===== config.mk =====
export PLATFORM = ihp-sg13g2
export DESIGN_NAME = fetch_prefetch_unit
export DESIGN_NICKNAME = d
export VERILOG_FILES = /design/src/rtl/fetch_prefetch_unit.sv
export SDC_FILE = /design/constraint.sdc
export NUM_CORES = 1
export LEC_CHECK = 0
export BUFFER_PORTS_ARGS = -buffer_cell sg13g2_buf_2
export CAP_MARGIN = 5
export CORE_ASPECT_RATIO = 2
export CORE_MARGIN = 22
export CORE_UTILIZATION = 50
export CTS_BUF_LIST = sg13g2_buf_16
export CTS_CLUSTER_SIZE = 4
export DETAILED_ROUTE_END_ITERATION = 8
export PLACE_DENSITY = 0.74
export SYNTH_ARGS = -nofsm -noshare
export SYNTH_HDL_FRONTEND = slang
export SYNTH_SLANG_ARGS = --single-unit

===== constraint.sdc =====
create_clock -name clk -period 1.7 [get_ports clk]
set_input_delay 0.085 -clock clk [delete_from_list [all_inputs] [get_ports clk]]
set_output_delay 0.085 -clock clk [all_outputs]
set_load 0.05 [all_outputs]

===== src/rtl/fetch_prefetch_unit.sv =====
// Instruction fetch unit: issues word addresses to instruction memory under a
// credit scheme and buffers returned {pc, inst} pairs in a small FIFO for decode.
module fetch_prefetch_unit #(
   parameter int                    ADDR_WIDTH = 16,
   parameter int                    DATA_WIDTH = 32,
   parameter int                    DEPTH      = 4,
   parameter logic [ADDR_WIDTH-1:0] RESET_PC   = '0
) (
   input  logic                  clk,
   input  logic                  rst_n,
   input  logic                  stall,
   input  logic                  redirect,
   input  logic [ADDR_WIDTH-1:0] redirect_pc,
   output logic                  imem_req_valid,
   input  logic                  imem_req_ready,
   output logic [ADDR_WIDTH-1:0] imem_req_addr,
   input  logic                  imem_resp_valid,
   input  logic [DATA_WIDTH-1:0] imem_resp_data,
   output logic                  out_valid,
   input  logic                  out_ready,
   output logic [ADDR_WIDTH-1:0] out_pc,
   output logic [DATA_WIDTH-1:0] out_inst,
   output logic [ADDR_WIDTH-1:0] pc
);

   localparam int PTR_W = $clog2(DEPTH);
   localparam int CNT_W = $clog2(DEPTH + 1);

   logic [ADDR_WIDTH-1:0] fetch_pc;
   logic [ADDR_WIDTH-1:0] resp_pc;
   logic [CNT_W-1:0]      count, count_nxt;
   logic [CNT_W-1:0]      outstanding, outstanding_nxt;
   logic [CNT_W-1:0]      discard, discard_nxt;
   logic [PTR_W-1:0]      wr_ptr, rd_ptr;
   logic [ADDR_WIDTH-1:0] pc_mem   [DEPTH];
   logic [DATA_WIDTH-1:0] inst_mem [DEPTH];

   logic             credit;
   logic [CNT_W:0]   in_use;
   logic             req_fire;
   logic             resp_take;
   logic             drop;
   logic             push;
   logic             pop;

   // Slots already promised (buffered + in flight) must stay below DEPTH so
   // every response is guaranteed a FIFO entry without back-pressure.
   assign in_use    = {1'b0, count} + {1'b0, outstanding};
   assign credit    = in_use < (CNT_W + 1)'(DEPTH);

   assign imem_req_valid = rst_n & ~stall & ~redirect & credit;
   assign imem_req_addr  = fetch_pc;
   assign pc             = fetch_pc;
   assign req_fire       = imem_req_valid & imem_req_ready;

   // A response with nothing outstanding is a protocol violation and is ignored.
   assign resp_take = imem_resp_valid & (outstanding != '0);
   assign drop      = resp_take & (discard != '0);
   assign push      = resp_take & (discard == '0) & ~redirect;

   assign out_valid = rst_n & (count != '0);
   assign out_pc    = pc_mem[rd_ptr];
   assign out_inst  = inst_mem[rd_ptr];
   assign pop       = out_valid & out_ready & ~redirect;

   always_comb begin
      // NOTE: every always_comb output gets a default first, so no path can
      // leave it unassigned and infer a latch.
      outstanding_nxt = outstanding + CNT_W'(req_fire) - CNT_W'(resp_take);
      count_nxt       = count;
      discard_nxt     = discard;
      if (redirect) begin
         count_nxt   = '0;
         discard_nxt = outstanding - CNT_W'(resp_take);
      end else begin
         if (push && !pop)
            count_nxt = count + CNT_W'(1);
         else if (!push && pop)
            count_nxt = count - CNT_W'(1);
         if (drop)
            discard_nxt = discard - CNT_W'(1);
      end
   end

   // NOTE: sequential state uses non-blocking assignments so every register
   // samples the pre-edge value of its neighbours.
   always_ff @(posedge clk) begin
      if (!rst_n) begin
         fetch_pc    <= RESET_PC;
         resp_pc     <= RESET_PC;
         count       <= '0;
         outstanding <= '0;
         discard     <= '0;
         wr_ptr      <= '0;
         rd_ptr      <= '0;
      end else begin
         count       <= count_nxt;
         outstanding <= outstanding_nxt;
         discard     <= discard_nxt;
         if (redirect) begin
            fetch_pc <= redirect_pc;
            resp_pc  <= redirect_pc;
            wr_ptr   <= '0;
            rd_ptr   <= '0;
         end else begin
            if (req_fire)
               fetch_pc <= fetch_pc + ADDR_WIDTH'(1);
            if (push) begin
               resp_pc <= resp_pc + ADDR_WIDTH'(1);
               wr_ptr  <= wr_ptr + PTR_W'(1);
            end
            if (pop)
               rd_ptr <= rd_ptr + PTR_W'(1);
         end
      end
   end

   // NOTE: the storage array is deliberately not reset; out_valid masks any
   // stale contents, and resetting it would only cost flops.
   always_ff @(posedge clk) begin
      if (rst_n && push) begin
         pc_mem[wr_ptr]   <= resp_pc;
         inst_mem[wr_ptr] <= imem_resp_data;
      end
   end

endmodule

==> report_table.html <==
<table>
<tr><th>Metric</th><th>Value</th></tr>
<tr><th colspan="2">Timing</th></tr>
<tr><td>Worst Hold Margin</td><td>29.2 ps</td></tr>
<tr><td>Final total negative setup slack</td><td>0 ps</td></tr>
<tr><td>Final Critical Period</td><td>1620 ps</td></tr>
<tr><td>Achievable Freq</td><td>about 0.62 GHz</td></tr>
<tr><td>RSZ-0062 raised after global routing</td><td>no</td></tr>
<tr><td>Setup skew after layout</td><td>10.3 ps</td></tr>
<tr><td>Final worst path period share</td><td>95.1%</td></tr>
<tr><td>Relative slew slack</td><td>84.0%</td></tr>
<tr><td>Final Hold Vio Count</td><td>0</td></tr>
<tr><td>Number of pins with negative max-slew slack in the final report</td><td>0</td></tr>
<tr><td>Final count of negative-setup-slack endpoints</td><td>0</td></tr>
<tr><td>Final Worst Setup Slack</td><td>84.1 ps</td></tr>
<tr><td>Transition at the pin with the smallest max-transition slack</td><td>401 ps</td></tr>
<tr><td>Pins over their fanout limit</td><td>1</td></tr>
<tr><th colspan="2">Setup path</th></tr>
<tr><td>Crit path arrival time</td><td>1780 ps</td></tr>
<tr><td>Startpoint-to-endpoint class of the critical path</td><td>input port to flip-flop</td></tr>
<tr><td>Cell with the largest stage delay on the worst path</td><td>dlygate4sd3_1</td></tr>
<tr><td>Worst Reg2Reg Path Length in Cells</td><td>9</td></tr>
<tr><td>End of the worst register-to-register path</td><td>inst_mem[1][24]$_DFFE_PP_</td></tr>
<tr><td>CP Buf/Inv Count</td><td>3</td></tr>
<tr><td>Largest fanout on the critical path</td><td>8</td></tr>
<tr><td>Register-to-register path setup slack</td><td>190 ps</td></tr>
<tr><td>Delay of the slowest cell on the worst path</td><td>360 ps</td></tr>
<tr><td>Reg-to-Reg Start</td><td>discard[2]$_SDFFE_PN0P_</td></tr>
<tr><td>Nature of the critical path endpoint</td><td>flip-flop</td></tr>
<tr><td>List of cells traversed by the critical path</td><td>dlygate4sd3_1, buf_2, nand2b_1, buf_1, nor3_1, nand4_1, xor2_1, a21oi_1</td></tr>
<tr><td>Data required, critical path</td><td>1870 ps</td></tr>
<tr><td>Startpoint type of the worst setup path</td><td>input port</td></tr>
<tr><td>Gate family responsible for the most delay along the worst path</td><td>simple AND/OR/NAND/NOR gates</td></tr>
<tr><th colspan="2">Drt</th></tr>
<tr><td>Detail Route Antenna Nets</td><td>0</td></tr>
<tr><td>First-pass detailed-route iteration total</td><td>4</td></tr>
<tr><td>Initial detailed-routing violation count</td><td>322</td></tr>
<tr><td>Final wirelength</td><td>~37 mm</td></tr>
<tr><td>Detailed-route via count</td><td>~7400</td></tr>
<tr><td>Post-DR wirelength/cell</td><td>around 28 um</td></tr>
<tr><td>Via density</td><td>5.64</td></tr>
<tr><td>Remaining DRCs</td><td>0</td></tr>
<tr><th colspan="2">Hold path</th></tr>
<tr><td>Cells on Worst Hold Path</td><td>3</td></tr>
<tr><td>Startpoint of the most critical hold path</td><td>redirect_pc[10]</td></tr>
<tr><td>End of the worst hold path</td><td>resp_pc[10]$_SDFFE_PN0P_</td></tr>
<tr><td>Class of the most critical hold timing path</td><td>input port to flip-flop</td></tr>
<tr><th colspan="2">Clock network</th></tr>
<tr><td>CTS Root Buffer Type</td><td>buf_16</td></tr>
<tr><td>Clock slew seen by the registers of the worst setup and hold paths</td><td>~20 ps</td></tr>
<tr><td>Buffer depth of the longest clock path</td><td>3</td></tr>
<tr><td>Clock tree from TritonCTS</td><td>built</td></tr>
<tr><td>CTS sink count</td><td>239</td></tr>
<tr><td>CTS buffer count</td><td>77</td></tr>
<tr><td>H-Tree Level Count</td><td>4</td></tr>
<tr><td>Worst-skew pair later-pin latency</td><td>300 ps</td></tr>
<tr><th colspan="2">Finish</th></tr>
<tr><td># nets final</td><td>1360</td></tr>
<tr><td>Final std cells w/o fill</td><td>1308</td></tr>
<tr><td>ANT cells</td><td>0</td></tr>
<tr><td>Area growth from synthesis to layout</td><td>35.3%</td></tr>
<tr><td>Top library cells by usage in the layout, fill and taps aside</td><td>239 x dfrbpq_1, 239 x tiehi, 192 x mux2_1</td></tr>
<tr><td>Design Area, Final</td><td>27600 um^2</td></tr>
<tr><td>Fraction of final layout cells sized beyond drive strength 1</td><td>19.3%</td></tr>
<tr><th colspan="2">Die</th></tr>
<tr><td>Die Outline Area</td><td>61600 um^2</td></tr>
<tr><td>Vertical extent of the die</td><td>330 um</td></tr>
<tr><td>Area of the core region</td><td>40400 um^2</td></tr>
<tr><td>Row cnt</td><td>75</td></tr>
<tr><td>Starting Density</td><td>50.5%</td></tr>
<tr><td>Tap cells</td><td>0</td></tr>
<tr><td>Number of top-level pins</td><td>137</td></tr>
<tr><td>Die X-Extent</td><td>approximately 190 um</td></tr>
<tr><th colspan="2">Synth</th></tr>
<tr><td>Ys Warns</td><td>1</td></tr>
<tr><td>Flip-flop and latch count after synthesis</td><td>between 200 and 250</td></tr>
<tr><td>Fraction of the mapped netlist area in compound gates</td><td>3.55%</td></tr>
<tr><td>Number of instances in the synthesized netlist</td><td>813</td></tr>
<tr><td>Post-synthesis mux area share</td><td>26.1%</td></tr>
<tr><td>Count of unique library cells instantiated by Yosys</td><td>35</td></tr>
<tr><td>Post-synthesis share of cell area spent on and, or, nand and nor gates</td><td>approximately 6.0%</td></tr>
<tr><td>Mean instance size in the synthesized netlist</td><td>25.1 um^2</td></tr>
<tr><td>Syn Std Cell Area</td><td>20400 um^2</td></tr>
<tr><td>Proportion of synthesized chip area in sequential cells</td><td>57.4%</td></tr>
<tr><td>Fraction of synthesized cell area in xor and xnor cells</td><td>2.21%</td></tr>
<tr><td>Combinational family with the most area after synthesis</td><td>multiplexers</td></tr>
<tr><th colspan="2">Place</th></tr>
<tr><td>Buffers added on ports</td><td>between 100 and 150</td></tr>
<tr><td>Worst slack, placed</td><td>81.1 ps</td></tr>
<tr><td>Placed insts</td><td>~1200</td></tr>
<tr><td>Global placement routability congestion</td><td>0.526</td></tr>
<tr><td>Area post-placement</td><td>23200 um^2</td></tr>
<tr><td>Dpl hpwl</td><td>27.2 mm</td></tr>
<tr><th colspan="2">Global routing</th></tr>
<tr><td>Number of antenna violations at the first check in global routing</td><td>0</td></tr>
<tr><td>All-layer global routing usage</td><td>8.24%</td></tr>
<tr><td>Wire length of the first global-routing pass</td><td>57.1 mm</td></tr>
<tr><td>Aggregate global routing overflow</td><td>0</td></tr>
<tr><td>Pin count of the biggest net entering global routing</td><td>17</td></tr>
<tr><td>Via count of the first global-routing pass</td><td>8046</td></tr>
<tr><th colspan="2">Outcome</th></tr>
<tr><td>Failing checks</td><td>fanout limit</td></tr>
<tr><td>Run status</td><td>complete, but fails checks</td></tr>
<tr><th colspan="2">Power</th></tr>
<tr><td>Power density over the cells</td><td>701 nW/um^2</td></tr>
<tr><td>Lkg Pwr</td><td>1060 nW</td></tr>
<tr><td>Peak VDD IR</td><td>around 9.3 mV</td></tr>
<tr><th colspan="2">Run</th></tr>
<tr><td>Reported max-cap violation count</td><td>0</td></tr>
</table>
-- synth_stat cells (all sizes together) --
master / n / area (um^2)
a21o: 3 / 38.1
a21oi: 37 / 341
a221oi: 3 / 43.5
a22oi: 6 / 65.1
and2: 6 / 54.4
and3: 3 / 38.1
and4: 4 / 58.1
buf: 92 / 914
dfrbpq: 239 / 11700
inv: 11 / 59.9
mux2: 192 / 3480
mux4: 48 / 1830
nand2: 16 / 116
nand2b: 5 / 45.4
nand3: 11 / 99.8
nand3b: 4 / 50.8
nand4: 10 / 109
nor2: 25 / 185
nor2b: 3 / 27.2
nor3: 11 / 107
nor4: 19 / 250
o21ai: 26 / 236
or2: 4 / 36.3
or3: 2 / 25.4
or4: 1 / 14.5
tiehi: 1 / 7.26
xnor2: 24 / 348
xor2: 7 / 102
-- stage by stage --
stage	util, %	total power [mW]
finish	68.3	19.3
global route	68.3	19.8
CTS	68.2	19.4
detailed placement	57.3	10.1
global placement	57.3	10.1
floorplan	-	9.60
-- what timing repair did --
item / 4_1_cts / 5_1_grt
hold buffers: 44 / 0
endpoints found under the setup margin: 0 / 28
endpoints found under the hold margin: 138 / 0
resized for setup: 0 / 0
setup buffers: 0 / 2
-- where the power goes --
group | internal, mW | switching [mW]
sequential | 8.16 | 0.175
clock | 6.89 | 2.32
combinational | 0.744 | 1.05
-- worst reg2reg max path: cells and delay by family, from the launching register on --
kind / cells / stage delay [ps]
buffers and inverters: 5 / 590
DFF: 1 / 200
muxes: 1 / 200
and+or+nand+nor: 3 / 410
-- layer usage --
| layer | wire, um | share of wire, % | global-route usage, % | vias to the layer above |
|---|---|---|---|---|
| Metal1 | - | - | - | 3952 |
| Metal2 | 21800 | 58 | 22.7 | 3317 |
| Metal3 | 14900 | 40 | 11.5 | 103 |
| Metal4 | 551 | 1.5 | 0 | 0 |
| Metal5 | 0 | 0 | 0 | - |
-- kinds of logic after synthesis --
group | after synthesis
and+or+nand+nor | 124
buffers and inverters | 103
AOI/OAI and AO/OA | 75
muxes | 240
other | 1
DFF | 239
xor gates and xnor gates | 31
-- registers in the layout, indices dropped and copies added (netlist names), named ones only --
| name | cells |
|---|---|
| imem_req_addr | 16 |
| pc_mem | 64 |
| resp_pc | 16 |
| wr_ptr | 2 |
| rd_ptr | 2 |
| count | 3 |
| outstanding | 3 |
| discard | 3 |
| inst_mem | 128 |
-- worst max-delay path by stage --
stage | startpoint | endpoint | depth (start not counted)
6_report | redirect | imem_req_addr[5]$_SDFFE_PN0P_ | 8
3_5_place_dp | discard[2]$_SDFFE_PN0P_ | inst_mem[0][14]$_DFFE_PP_ | 6
5_1_grt | redirect | imem_req_addr[14]$_SDFFE_PN0P_ | 8
3_3_place_gp | discard[2]$_SDFFE_PN0P_ | inst_mem[0][9]$_DFFE_PP_ | 6
2_1_floorplan | count[0]$_SDFFE_PP0P_ | imem_req_valid | 5
4_1_cts | discard[2]$_SDFFE_PN0P_ | inst_mem[0][14]$_DFFE_PP_ | 6
-- layout make-up --
| type | instances | area [um^2] |
|---|---|---|
| Clock buffer | 81 | 3670 |
| Clock inverter | 1 | 5.44 |
| Timing Repair Buffer | 267 | 2710 |
| Multi-Input combinational cell | 470 | 7700 |
| Sequential cell | 239 | 11700 |
| Inverter | 11 | 59.9 |
| Tie cell | 239 | 1730 |
| Fill cell | 1655 | 12800 |
Note: power is estimated with default switching activity, not from simulation.
